<file path="config.mk">
export PLATFORM = asap7
export DESIGN_NAME = modo2_gravador
export DESIGN_NICKNAME = d
export VERILOG_FILES = /design/src/rtl/fpgaudio_pkg.sv /design/src/rtl/contador_duracao.sv /design/src/rtl/modo2_gravador.sv
export SDC_FILE = /design/constraint.sdc
export NUM_CORES = 1
export LEC_CHECK = 0
export ABC_AREA = 0
export BUFFER_PORTS_ARGS = -buffer_cell BUFx3_ASAP7_75t_R
export CAP_MARGIN = 20
export CELL_PAD_IN_SITES_DETAIL_PLACEMENT = 0
export CELL_PAD_IN_SITES_GLOBAL_PLACEMENT = 2
export CORE_MARGIN = 1.2
export CORE_UTILIZATION = 30
export CORNER = TC
export DETAILED_ROUTE_END_ITERATION = 8
export PLACE_DENSITY_LB_ADDON = 0.1
export SLEW_MARGIN = 15
export SYNTH_ARGS = -nofsm -noshare
export SYNTH_HDL_FRONTEND = slang
export SYNTH_SLANG_ARGS = --single-unit
export TNS_END_PERCENT = 10
</file>
<file path="constraint.sdc">
# times in ps, capacitances in fF
create_clock -name clock -period 300 [get_ports clock]
set_input_delay 60 -clock clock [delete_from_list [all_inputs] [get_ports clock]]
set_output_delay 60 -clock clock [all_outputs]
set_load 0.5 [all_outputs]
</file>
<file path="src/rtl/fpgaudio_pkg.sv">
// Shared FPGAudio definitions: control-unit state codes and song-word constants.
// Song words are packed {nota, duracao}, nota in the upper bits.
package fpgaudio_pkg;

   typedef enum logic [3:0] {
      INICIAL          = 4'd0,
      ZERA             = 4'd1,
      ESPERA           = 4'd2,
      MEDE             = 4'd3,
      GRAVA            = 4'd4,
      INCREMENTA       = 4'd5,
      GRAVA_FIM        = 4'd6,
      FIM              = 4'd7,
      GRAVA_PAUSA      = 4'd8,
      INCREMENTA_PAUSA = 4'd9
   } estado_t;

   // Replicated across the nota field: all ones marks end of song, all zeros a rest.
   localparam logic END_MARKER_NOTA_BIT = 1'b1;
   localparam logic PAUSA_NOTA_BIT      = 1'b0;

endpackage

</file>
<file path="src/rtl/contador_duracao.sv">
// Saturating metronome-tick counter; o_proxima is the value the counter takes at
// the next edge, so a tick arriving on the closing cycle is already included.
module contador_duracao #(
   parameter int DUR_W = 4
) (
   input  logic             i_clock,
   input  logic             i_reset,
   input  logic             i_zera,
   input  logic             i_conta,
   input  logic             i_tick,
   output logic [DUR_W-1:0] o_proxima
);

   logic [DUR_W-1:0] r_cont;

   always_comb begin
      o_proxima = r_cont;
      if (i_zera)
         o_proxima = '0;
      else if (i_conta && i_tick && (r_cont != '1))
         o_proxima = r_cont + 1'b1;
   end

   always_ff @(posedge i_clock) begin
      if (!i_reset)
         r_cont <= '0;
      else
         r_cont <= o_proxima;
   end

endmodule

</file>
<file path="src/rtl/modo2_gravador.sv">
// Mode-2 recorder: writes {nota, duracao} words and an end marker into song RAM.
// Define GRAVA_PAUSAS_EN to also record rest words for silence between notes.
module modo2_gravador
   import fpgaudio_pkg::*;
#(
   parameter int ADDR_W = 6,
   parameter int NOTA_W = 4,
   parameter int DUR_W  = 4
) (
   input  logic                    clock,
   input  logic                    reset,
   input  logic                    iniciar,
   input  logic                    press_enter,
   input  logic                    nota_feita,
   input  logic [NOTA_W-1:0]       nota,
   input  logic                    tick_metro,
   output logic                    gravaM,
   output logic [ADDR_W-1:0]       mem_addr,
   output logic [NOTA_W+DUR_W-1:0] mem_wdata,
   output logic [ADDR_W-1:0]       num_notas,
   output logic                    cheio,
   output logic                    fim_gravacao,
   output logic [3:0]              db_estado
);

   estado_t                 r_estado;
   logic [ADDR_W-1:0]       r_addr;
   logic [NOTA_W-1:0]       r_nota;
   logic                    r_enter;
   logic [DUR_W-1:0]        w_dur;
   logic [DUR_W-1:0]        w_dur_gravar;
   logic [ADDR_W-1:0]       w_addr_inc;
   logic                    w_ultimo;
   logic [NOTA_W+DUR_W-1:0] w_marcador;

   contador_duracao #(.DUR_W(DUR_W)) u_dur (
      .i_clock   (clock),
      .i_reset   (reset),
      .i_zera    (r_estado != MEDE),
      .i_conta   (r_estado == MEDE),
      .i_tick    (tick_metro),
      .o_proxima (w_dur)
   );

`ifdef GRAVA_PAUSAS_EN
   logic [DUR_W-1:0] w_pausa;

   contador_duracao #(.DUR_W(DUR_W)) u_pausa (
      .i_clock   (clock),
      .i_reset   (reset),
      .i_zera    (r_estado != ESPERA),
      .i_conta   (r_estado == ESPERA),
      .i_tick    (tick_metro),
      .o_proxima (w_pausa)
   );
`endif

   always_comb begin
      w_dur_gravar = (w_dur == '0) ? {{(DUR_W-1){1'b0}}, 1'b1} : w_dur;
      w_addr_inc   = r_addr + 1'b1;
      w_ultimo     = (w_addr_inc == '1);
      w_marcador   = {{NOTA_W{END_MARKER_NOTA_BIT}}, {DUR_W{1'b0}}};
   end

   assign db_estado = r_estado;

   // Outputs are loaded on the transition into a state so they line up with it.
   always_ff @(posedge clock) begin
      if (!reset) begin
         r_estado     <= INICIAL;
         r_addr       <= '0;
         r_nota       <= '0;
         r_enter      <= 1'b0;
         gravaM       <= 1'b0;
         mem_addr     <= '0;
         mem_wdata    <= '0;
         num_notas    <= '0;
         cheio        <= 1'b0;
         fim_gravacao <= 1'b0;
      end else begin
         gravaM <= 1'b0;
         case (r_estado)
            INICIAL: if (iniciar) r_estado <= ZERA;
            ZERA: begin
               r_addr    <= '0;
               num_notas <= '0;
               cheio     <= 1'b0;
               r_enter   <= 1'b0;
               r_estado  <= ESPERA;
            end
            ESPERA: begin
               if (press_enter || nota_feita) begin
                  r_enter <= press_enter;
                  if (!press_enter) r_nota <= nota;
`ifdef GRAVA_PAUSAS_EN
                  if (w_pausa != '0) begin
                     gravaM    <= 1'b1;
                     mem_addr  <= r_addr;
                     mem_wdata <= {{NOTA_W{PAUSA_NOTA_BIT}}, w_pausa};
                     r_estado  <= GRAVA_PAUSA;
                  end else
`endif
                  if (press_enter) begin
                     gravaM    <= 1'b1;
                     mem_addr  <= r_addr;
                     mem_wdata <= w_marcador;
                     r_estado  <= GRAVA_FIM;
                  end else begin
                     r_estado  <= MEDE;
                  end
               end
            end
            MEDE: begin
               if (press_enter) r_enter <= 1'b1;
               if (!nota_feita || press_enter) begin
                  gravaM    <= 1'b1;
                  mem_addr  <= r_addr;
                  mem_wdata <= {r_nota, w_dur_gravar};
                  r_estado  <= GRAVA;
               end
            end
            GRAVA: r_estado <= INCREMENTA;
            INCREMENTA: begin
               r_addr    <= w_addr_inc;
               num_notas <= num_notas + 1'b1;
               if (w_ultimo || r_enter) begin
                  cheio     <= w_ultimo;
                  gravaM    <= 1'b1;
                  mem_addr  <= w_addr_inc;
                  mem_wdata <= w_marcador;
                  r_estado  <= GRAVA_FIM;
               end else begin
                  r_estado  <= ESPERA;
               end
            end
`ifdef GRAVA_PAUSAS_EN
            GRAVA_PAUSA: r_estado <= INCREMENTA_PAUSA;
            INCREMENTA_PAUSA: begin
               r_addr <= w_addr_inc;
               if (w_ultimo || r_enter) begin
                  cheio     <= w_ultimo;
                  gravaM    <= 1'b1;
                  mem_addr  <= w_addr_inc;
                  mem_wdata <= w_marcador;
                  r_estado  <= GRAVA_FIM;
               end else begin
                  r_estado  <= MEDE;
               end
            end
`endif
            GRAVA_FIM: begin
               fim_gravacao <= 1'b1;
               r_estado     <= FIM;
            end
            FIM: begin
               if (iniciar) begin
                  fim_gravacao <= 1'b0;
                  r_estado     <= ZERA;
               end
            end
            default: r_estado <= INICIAL;
         endcase
      end
   end

endmodule

</file>
**Word level (Yosys, flattened, before mapping)**

Cells that the tools add are included.
W data, S select, Z words.

- Add/subtract/negate cells: 3
- Reduce and logical (&&, ||, !) cells: 19
- Bitwise logic cells: 1
- Muxes and demuxes: 33
- Equality and inequality tests: 17

Operators with widths:

| kind | number |
|---|---|
| $mux W8 | 4 |
| $pmux W4 S7 | 1 |
| $mux W4 | 6 |
| $mux W6 | 4 |
| $pmux W6 S2 | 2 |
| $pmux W8 S3 | 1 |
| $pmux W6 S3 | 1 |
| $eq A4 B3 Y1 const B | 4 |
| $add A6 B1 Y6 const B | 2 |
| $ne A2 B2 Y1 const B | 6 |
| $reduce_and A3 Y1 | 3 |
| $eq A4 B2 Y1 const B | 2 |
| $logic_not A4 Y1 | 2 |
| $mux W1 | 8 |
| $eq A6 B6 Y1 const B | 1 |
| $mux W3 | 2 |
| $pmux W1 S3 | 2 |
| $reduce_bool A3 Y1 | 2 |
| $reduce_and A5 Y1 | 1 |
| $add A4 B1 Y4 const B | 1 |
| $eq A4 B1 Y1 const B | 1 |
| $ne A4 B2 Y1 const B | 1 |
| $ne A4 B4 Y1 const B | 1 |
| $pmux W1 S2 | 2 |
| other kinds (8) | 13 |

- Word-level logic and storage cells: 84
- Register bits: 42
- Input bits: 10
- Output and inout bits: 27

**Longest topological paths before layout**

Gate-level depths: netlist of the first run.

- Depth after elaboration: 9
- Gate-level depth with buffers: 8
- Depth with buffers taken out: 5

**By module**

Synthesis of the first run repeated with hierarchy kept, for this count alone.

- Cells, all modules: 260
- Area, all modules: 31.595 um2

Modules (own cells, without submodules):

| module | area an instance (um2) | cells each | times used | sequential area each (um2) |
|---|---|---|---|---|
| modo2_gravador | 28.285 | 234 | 1 | 10.789 |
| contador_duracao | 3.310 | 26 | 1 | 1.166 |

**Least setup slack after synthesis of the first run**

OpenSTA, ideal clock, no wires.

- Path type: reg-to-reg
- Start point: register r_estado[0] (netlist: db_estado[0])
- End point: register mem_wdata[3]
- Path slack: 37.6 ps
- Arrival time: 244.5 ps
- Stages on the path, launching flop included: 8
- Path buffers: 2
- Library setup time: 17.9 ps
- Data required time: 282.1 ps
- Clock period less this slack: 262.4 ps
- Cell sequence: DFFHQNx1 > BUFx12f > INVx8 > AND4x1 > AO221x1 > BUFx3 > AND3x1 > OA21x2

- Longest elaborated chain between the ends: 9
- Elaborated cells between the ends (all ways): 18
- Those cells by class: eq/ne (8); mux (5); reduce/logical (5)

RTL lines:

| what | RTL line | text |
|---|---|---|
| start, declared | modo2_gravador.sv:26 | `estado_t r_estado;` |
| start signal, assigned | modo2_gravador.sv:70 | `r_estado <= INICIAL;` |
| start signal, assigned | modo2_gravador.sv:83 | `INICIAL: if (iniciar) r_estado <= ZERA;` |
| start signal, assigned | modo2_gravador.sv:89 | `r_estado <= ESPERA;` |
| $eq A4 B2 Y1 | modo2_gravador.sv:40, modo2_gravador.sv:82 |  |
| $logic_and A1 B1 Y1 (2 in series) | contador_duracao.sv:20 | `else if (i_conta && i_tick && (r_cont != '1))` |
| $mux W4 | contador_duracao.sv:20 |  |
| $mux W4 | contador_duracao.sv:18 | `if (i_zera)` |
| $logic_not A4 Y1 | modo2_gravador.sv:59 | `w_dur_gravar = (w_dur == '0) ? {{(DUR_W-1){1'b0}}, 1'b1} : w_dur;` |
| $mux W4 | modo2_gravador.sv:59 |  |
| $mux W8 | modo2_gravador.sv:115 | `if (!nota_feita \|\| press_enter) begin` |
| $pmux W8 S3 | modo2_gravador.sv:82 | `case (r_estado)` |
| end signal, assigned | modo2_gravador.sv:106 | `mem_wdata <= w_marcador;` |
| end signal, assigned | modo2_gravador.sv:118 | `mem_wdata <= {r_nota, w_dur_gravar};` |
| end signal, assigned | modo2_gravador.sv:130 | `mem_wdata <= w_marcador;` |
| end, declared | modo2_gravador.sv:19 | `output logic [NOTA_W+DUR_W-1:0] mem_wdata,` |

Several ways; a longest one is shown, not always the timed one. The select of a mux whose other input is x is not followed.
A chain may end at the register's enable or synchronous reset.

**Worst setup path in the final report of the first run**

- Start point: register r_estado[0] (netlist: db_estado[0])
- End point: register mem_wdata[0]

The elaborated chain is that of the path after synthesis.

==> results of run 1 <==
critical path: stages, from the launching register on:
cell and delay (ps):
DFFHQNx1 71, BUFx6f 31, INVx8 11, AND4x1 33, AO221x1 34, BUFx6f 30, AND4x1 33, OA21x2 21
kinds of logic after synthesis:
family	after synthesis	share of synthesized area, %
and+or+nand+nor	85	26.3
AOI/OAI and AO/OA	67	23.4
buffers and inverters	53	10.4
DFF	41	38.7
xor gates and xnor gates	2	1.04
other	1	0.142
registers in the layout, summed over array words and instances, names as in the netlist:
| register | flops |
|---|---|
| u_dur.r_cont | 4 |
| fim_gravacao | 1 |
| r_enter | 1 |
| num_notas | 6 |
| db_estado | 3 |
| gravaM | 1 |
| mem_addr | 6 |
| r_nota | 4 |
| r_addr | 6 |
| cheio | 1 |
| mem_wdata | 8 |
synth_stat cells (2+ instances only):
cell      instances
OR4x1             3
OA211x2          14
DFFHQNx1         41
AND4x1            4
BUFx2             9
AO22x1            2
AND2x2           10
OR5x1             3
AOI21x1           6
AO21x1           12
AND3x1           11
OR2x2             2
OR3x1            15
NOR3x1            2
OA21x2           23
INVx1            37
NAND2x1          12
NAND3x1           4
BUFx3             2
NOR2x1           17
OAI21x1           6
BUFx6f            2
metrics by stage:
stage,power (uW),util [%],worst slack [ps],area (um^2)
floorplan,307,-,37.6,30.9
global placement,339,35.9,27.0,36.2
detailed placement,338,35.9,24.3,36.2
global route,480,37.1,10.9,37.5
finish,464,37.1,19.3,37.5
CTS,469,37.1,19.8,37.5
where the power goes:
group | total (uW) | switching [uW] | internal [uW] | leakage (uW)
registers | 191 | 9.69 | 182 | 0.00900
clock network | 135 | 57.3 | 77.8 | 0.00167
logic | 138 | 75.8 | 62.0 | 0.0278
total | 464 | 143 | 321 | 0.0385
layer usage:
layer  vias up  global-route usage [%]
M3          84                    9.59
M1         923                       -
M2        1189                    11.7
M5           0                    1.40
M4          25                    1.95
M7           -                       0
M6           0                       0
placed cells by master, fill, tap and decap left out, types with 4 or more instances in the layout:
master,instances
AND2x2,10
BUFx2,5
OR3x1,15
DFFHQNx1,41
INVx1,37
NAND2x1,12
NAND3x1,4
AND3x1,11
NOR2x1,17
AND4x1,4
AOI21x1,6
OAI21x1,6
OA211x2,14
BUFx3,49
AO21x1,12
OA21x2,23
final timing paths:
check,to,depth (start not counted),from,slack [ps]
worst max-delay path,mem_wdata[0],7,db_estado[0],19
worst min-delay path,r_nota[1],2,nota[1],27
worst max register to register,mem_wdata[0],7,db_estado[0],19
worst min register to register,num_notas[5],2,num_notas[5],67
cell type report:
class	count	share of cell area, %
sequential	41	31.9
timing repair buffer	51	12.2
inverter	39	4.87
tap	74	5.76
clock buffer	8	3.23
tie	1	0.117
multi-input combinational	154	41.9
==> impl_metrics.env, run 1 <==
export IMPL_period_share_pct=93.6
export IMPL_grt_first_pass_wirelength_um=1060
export IMPL_ys_seq_elements=41
export IMPL_fin_cells=368
export IMPL_skew_ps=5.45
export IMPL_cts_repair_resized=0
export IMPL_syn_to_final_growth_pct=21.2
export IMPL_ir_worst_vdd_mv=3.31
export IMPL_path_class="register to register"
export IMPL_core_area_um2=101
export IMPL_ctsHoldBuffers=0
export IMPL_report_final_hold_viol_count=0
export IMPL_multiInputGateArea_um2=15.7
export IMPL_worst_slew_pin_slew_ps=108
export IMPL_ioPinCount=37
export IMPL_drt_iter0_drc=19
export IMPL_crit_fanout=18
export IMPL_synth_top_cell_by_area="DFFHQNx1"
export IMPL_synthCells=249
export IMPL_grt_usage_pct=5.06
export IMPL_clock_sink_count=41
export IMPL_synth_cell_types=34
export IMPL_fin_crit_ps=281
export IMPL_critPathRequiredTime_ps=345
export IMPL_slew_viol_final=0
export IMPL_fp_dieW_um=12.5
export IMPL_syn_num_nets=259
export IMPL_fmax_mhz=3560
export IMPL_arrival_ps=325
export IMPL_design_die_area_um2=157
export IMPL_hold_ws_ps=26.8
export IMPL_cts_made_buffers=5
export IMPL_final_layout_size_suffix_gt1_share_pct=39.1
export IMPL_worstSetupStartpointType="register"
export IMPL_grt_max_degree=20
export IMPL_fin_tns_setup_ps=0
export IMPL_place_hpwl_um=478
export IMPL_htree_levels=2
export IMPL_insertion_delay_ps=56
export IMPL_drv_cap=0
export IMPL_seq_area_um2=12.0
export IMPL_p_leak_uw=0.0385
export IMPL_gp_congestion=0.490
export IMPL_async_flop_share_pct=0
export IMPL_die_y_um=12.5
export IMPL_root_buffer="BUFx2"
export IMPL_postSynthAreaPerCell_um2=0.124
export IMPL_n_antenna_cell=0
export IMPL_initial_core_util_pct=30.6
export IMPL_nets=303
export IMPL_io_buffer_count=35
export IMPL_synthTopCellsByArea="DFFHQNx1 39%, OA21x2 7.6%, OA211x2 5.3%, INVx1 5.2%, NOR2x1 4.8%"
export IMPL_cts_tree="built"
export IMPL_ys_seq_area_share_pct=38.7
export IMPL_clkTransAtPathRegs_ps=43
export IMPL_cts_setup_buffers=0
export IMPL_antenna_left=0
export IMPL_run_status="completed"
export IMPL_fillCellCount=527
export IMPL_top_layer="M5"
export IMPL_wl_m3_um=313
export IMPL_overflow=0
export IMPL_hold_path_class="input port to register"
export IMPL_drc=0
export IMPL_ys_flop_type="DFFHQNx1"
export IMPL_synth_area_um2=30.9
export IMPL_drt_m2_wl_um=283
export IMPL_setup_viol=0
export IMPL_drt_vias_per_instance=6.04
export IMPL_maxSlewHeadroom_pct=66.4
export IMPL_endpoint_kind="register"
export IMPL_std_cell_rows=37
export IMPL_vias=2221
export IMPL_rsz0062_at_grt="false"
export IMPL_p_per_area_nw_per_um2=12400
export IMPL_wl_per_cell_um=1.78
export IMPL_synth_top_area_share_pct=38.7
export IMPL_grt_pass1_vias=2102
export IMPL_placed_cells=360
export IMPL_clockBufferDepth=2
export IMPL_dr_wl_m4_um=38
export IMPL_drt_pass1_iter_count=3
export IMPL_synth_warnings=1
export IMPL_totalWireLength_um=654
Note: power is estimated with default switching activity, not from simulation.
==> run 2: changes to the inputs <==
--- a/config.mk
+++ b/config.mk
@@ -15,6 +15,7 @@
 export CORNER = TC
 export DETAILED_ROUTE_END_ITERATION = 8
 export PLACE_DENSITY_LB_ADDON = 0.1
+export RECOVER_POWER = 100
 export SLEW_MARGIN = 15
 export SYNTH_ARGS = -nofsm -noshare
 export SYNTH_HDL_FRONTEND = slang
==> run 2 against run 1 <==
Compared with the run above:
- non-clock buffer count is the same
- highest routed layer unchanged
- routed wire length is 0.76% lower
- total power shrank 1.3%
- global-route usage is the same
- largest cell class unchanged
- critical endpoint is now mem_wdata[3]
- final area down 1.4%
- final cell count unchanged
- register-to-register slack got worse by 2 ps
- clock power about the same
- first-iteration DRC count grew 68%
==> impl_metrics.env, run 2 (synthesis results as in run 1) <==
export IMPL_run_status="completed"
export IMPL_largest_register="mem_wdata"
export IMPL_clkTransAtPathRegs_ps=43
export IMPL_insertion_delay_ps=56
export IMPL_reg2reg_to="mem_wdata[3]"
export IMPL_place_hpwl_um=478
export IMPL_r2r_slack_ps=17
export IMPL_fp_dieW_um=12.5
export IMPL_layout_commonest_cell="DFFHQNx1"
export IMPL_worst_slew_pin_slew_ps=107
export IMPL_ir_worst_vdd_mv=3.29
export IMPL_vias=2214
export IMPL_n_antenna_cell=0
export IMPL_finalInstanceArea_um2=36.9
export IMPL_root_buffer="BUFx2"
export IMPL_hold_path_end="r_nota[1]"
export IMPL_io_buffer_count=35
export IMPL_core_area_um2=101
export IMPL_skew_ps=5.53
export IMPL_grt_pass1_vias=2102
export IMPL_overflow=0
export IMPL_slew_viol_final=0
export IMPL_arrival_ps=329
export IMPL_fillCellCount=543
export IMPL_drv_cap=0
export IMPL_fin_crit_ps=283
export IMPL_antenna_left=0
export IMPL_placed_cells=360
export IMPL_endpoint_kind="register"
export IMPL_cts_setup_buffers=0
export IMPL_totalWireLength_um=649
export IMPL_fmax_mhz=3540
export IMPL_grt_usage_pct=5.06
export IMPL_gp_congestion=0.490
export IMPL_die_y_um=12.5
export IMPL_p_leak_uw=0.0363
export IMPL_grt_max_degree=20
export IMPL_wl_per_cell_um=1.76
export IMPL_clockBufferDepth=2
export IMPL_setup_viol=0
export IMPL_drt_iter0_drc=32
export IMPL_cts_repair_resized=0
export IMPL_holdPathStages=2
export IMPL_syn_to_final_growth_pct=19.6
export IMPL_drt_vias_per_instance=6.02
export IMPL_period_share_pct=94.2
export IMPL_worstSetupStartpointType="register"
export IMPL_hold_path_class="input port to register"
export IMPL_dpl_instance_area_um2=36.2
export IMPL_ioPinCount=37
export IMPL_cts_tree="built"
export IMPL_design_die_area_um2=157
export IMPL_drc=0
export IMPL_fin_tns_setup_ps=0
export IMPL_final_layout_size_suffix_gt1_share_pct=38.8
export IMPL_maxSlewHeadroom_pct=66.5
export IMPL_rsz0062_at_grt="false"
export IMPL_crit_fanout=7
export IMPL_r2r_cells=6
export IMPL_grt_first_pass_wirelength_um=1060
export IMPL_path_class="register to register"
export IMPL_largest_reg_flops=8
export IMPL_clock_sink_count=41
export IMPL_nets=303
export IMPL_hp_start="nota[1]"
export IMPL_cts_made_buffers=5
export IMPL_htree_levels=2
export IMPL_seq_area_um2=12.0
export IMPL_drt_pass1_iter_count=2
export IMPL_initial_core_util_pct=30.6
export IMPL_std_cell_rows=37
export IMPL_p_per_area_nw_per_um2=12400
export IMPL_multiInputGateArea_um2=15.7
export IMPL_p_total_uw=458
export IMPL_final_util_pct=36.6
export IMPL_r2r_start="db_estado[1]"
export IMPL_fin_cells=368
export IMPL_report_final_hold_viol_count=0
export IMPL_critPathRequiredTime_ps=346
export IMPL_final_cell_mix="41 x DFFHQNx1, 39 x BUFx2, 38 x INVx1"
export IMPL_ctsHoldBuffers=0
==> run 2: cell types whose count changed in the layout (fill, tap and decap cells not counted) <==
cell	previous run	this run
BUFx3	49	15
BUFx2	5	39
INVx1	37	38
INVx2	1	0
==> run 2: final cells by class <==
class                           instances  area share, %
Timing Repair Buffer                   51           11.0
Multi-Input combinational cell        154           42.5
Sequential cell                        41           32.4
Tie cell                                1          0.118
Clock buffer                            8           3.28
Inverter                               39           4.89
Tap cell                               74           5.84
==> run 2: where the power goes <==
group	total [uW]	switching (uW)	internal, uW
registers	191	9.33	182
clock network	135	57.5	77.8
logic	132	75.3	56.9
==> run 2: metal layers <==
layer	up-vias	routed length [um]	global-route usage [%]	part of all wire [%]
M5	0	19	1.40	2.9
M4	25	38	1.95	5.9
M7	-	0	0	0
M2	1184	285	11.7	44
M3	82	305	9.59	47
M6	0	0	0	0
M1	923	-	-	-
==> run 2: stage by stage <==
stage          setup slack [ps]  hold slack (ps)
3_5_place_dp               24.3             66.6
4_1_cts                    19.8             24.8
5_1_grt                    5.69             22.2
3_3_place_gp               27.0             66.4
6_report                   17.4             26.7
2_1_floorplan              37.6             64.3
==> run 2: worst max path at each step <==
stage	from	endpoint	slack (ps)	cells after the start
after floorplan	db_estado[0]	mem_wdata[3]	38	7
after global placement	db_estado[0]	mem_wdata[1]	27	7
after detailed placement	db_estado[0]	mem_wdata[0]	24	7
after CTS	db_estado[0]	mem_wdata[0]	20	7
after global routing	db_estado[1]	mem_wdata[3]	6	6
final	db_estado[1]	mem_wdata[3]	17	6
==> run 2: critical path, cell delays in order (launching register included) <==
cell	delay [ps]
DFFHQNx1	71
INVx1	32
BUFx2	33
AND3x1	46
BUFx2	41
AND3x1	29
OA21x2	21
==> run 3: changes to the inputs <==
==> constraint.sdc (replaced) <==
# times in ps, capacitances in fF
create_clock -name clock -period 300 [get_ports clock]
set_input_delay 15 -clock clock [delete_from_list [all_inputs] [get_ports clock]]
set_output_delay 15 -clock clock [all_outputs]
set_load 0.5 [all_outputs]
==> run 3 against run 2 <==
Compared with the run above:
- first-iteration DRC count rose by 44%
- hold slack worse by 26 ps
- sequential share of layout area down 0.22 points
- utilization grew 0.25 points
- fmax fell by 1.8%
- critical path type unchanged
- largest power group unchanged
==> impl_metrics.env, run 3 (synthesis results as in run 1) <==
export IMPL_core_area_um2=101
export IMPL_ioPinCount=37
export IMPL_largest_reg_flops=8
export IMPL_fin_ws_ps=12.2
export IMPL_drt_vias_per_instance=6.07
export IMPL_worst_slew_pin_slew_ps=110
export IMPL_grt_max_degree=35
export IMPL_antenna_left=0
export IMPL_p_per_area_nw_per_um2=11300
export IMPL_p_total_uw=420
export IMPL_p_leak_uw=0.0361
export IMPL_final_layout_size_suffix_gt1_share_pct=41.1
export IMPL_multiInputGateArea_um2=15.7
export IMPL_syn_to_final_growth_pct=20.4
export IMPL_crit_family="buffers and inverters"
export IMPL_fp_dieW_um=12.5
export IMPL_wl_per_cell_um=1.71
export IMPL_nets=313
export IMPL_run_status="completed"
export IMPL_totalWireLength_um=647
export IMPL_fin_tns_setup_ps=0
export IMPL_drt_pass1_iter_count=2
export IMPL_rsz0062_at_grt="false"
export IMPL_drt_iter0_drc=46
export IMPL_fillCellCount=533
export IMPL_period_share_pct=95.9
export IMPL_die_y_um=12.5
export IMPL_seq_area_um2=12.0
export IMPL_cts_repair_resized=0
export IMPL_final_cell_mix="49 x BUFx2, 41 x DFFHQNx1, 37 x INVx1"
export IMPL_fin_crit_ps=288
export IMPL_clock_sink_count=41
export IMPL_htree_levels=2
export IMPL_cp_cell_sequence="BUFx2 -> INVx8 -> AND4x1 -> AO221x1 -> BUFx10 -> AND4x1 -> OA21x2"
export IMPL_cpMostUsedCell="AND4x1"
export IMPL_n_antenna_cell=0
export IMPL_cp_buffers_inverters=3
export IMPL_arrival_ps=332
export IMPL_fmax_mhz=3470
export IMPL_overflow=0
export IMPL_std_cell_rows=37
export IMPL_hold_path_class="input port to register"
export IMPL_crit_slowest_cell="DFFHQNx1"
export IMPL_gp_congestion=0.492
export IMPL_place_hpwl_um=461
export IMPL_slew_viol_final=0
export IMPL_drv_cap=0
export IMPL_initial_core_util_pct=30.6
export IMPL_grt_first_pass_wirelength_um=1050
export IMPL_grt_usage_pct=5.02
export IMPL_critical_path_max_stage_delay_ps=60
export IMPL_clockBufferDepth=2
export IMPL_design_die_area_um2=157
export IMPL_cts_made_buffers=5
export IMPL_ir_worst_vdd_mv=3.30
export IMPL_report_final_hold_viol_count=0
export IMPL_root_buffer="BUFx2"
export IMPL_io_buffer_count=35
export IMPL_critPathRequiredTime_ps=345
export IMPL_clkTransAtPathRegs_ps=42
export IMPL_worstSetupStartpointType="register"
export IMPL_path_class="register to register"
export IMPL_vias=2294
export IMPL_setup_viol=0
export IMPL_largest_register="mem_wdata"
export IMPL_maxSlewHeadroom_pct=65.6
export IMPL_skew_ps=5.64
export IMPL_cts_tree="built"
export IMPL_drc=0
export IMPL_grt_pass1_vias=2157
export IMPL_crit_fanout=29
export IMPL_layout_commonest_cell="BUFx2"
export IMPL_dpl_worst_slack_ps=18.0
export IMPL_insertion_delay_ps=56
export IMPL_endpoint_kind="register"
[run 3: cell type report]
cell class | count | share of cell area [%]
Multi-Input combinational cell | 154 | 42.2
Sequential cell | 41 | 32.1
Timing Repair Buffer | 61 | 12.9
Tap cell | 74 | 5.80
Inverter | 39 | 4.90
Clock buffer | 6 | 1.53
Clock inverter | 2 | 0.392
Tie cell | 1 | 0.118
[run 3: through the flow]
| stage | utilization, % | instance area [um^2] | hold WS [ps] | cells |
|---|---|---|---|---|
| 2_1_floorplan | - | 30.9 | 23.2 | 249 |
| 5_1_grt | 36.9 | 37.2 | 0.0797 | 378 |
| 3_3_place_gp | 35.6 | 36.0 | 49.5 | 356 |
| 4_1_cts | 37.3 | 37.6 | 0.406 | 377 |
| 6_report | 36.9 | 37.2 | 0.987 | 378 |
| 3_5_place_dp | 35.6 | 36.0 | 49.6 | 356 |
[run 3: power breakdown]
group / switching, uW / internal (uW) / leakage [uW]
clock network: 57.9 / 33.8 / 0.000801
logic: 78.2 / 61.0 / 0.0263
registers: 7.59 / 182 / 0.00900
total: 144 / 276 / 0.0361
[run 3: final timing paths]
kind	start	slack [ps]	to	depth (start not counted)
worst max-delay path	db_estado[0]	12	mem_wdata[0]	7
worst min-delay path	reset	1	r_addr[4]	2
worst max register to register	db_estado[0]	12	mem_wdata[0]	7
worst min register to register	num_notas[5]	65	num_notas[5]	2
[run 3: timing repair]
action | CTS | global route
setup buffers | 0 | 1
hold buffers | 13 | 0
endpoints found under the setup margin | 0 | 1
hold endpoints to repair | 9 | 0
[run 3: per-layer routing]
metal	up-vias	wire length (um)	global-route usage (%)
M5	2	20	1.55
M4	26	35	1.85
M6	0	0	0
M1	943	-	-
M2	1245	277	11.0
M7	-	0	0
M3	78	313	10.0
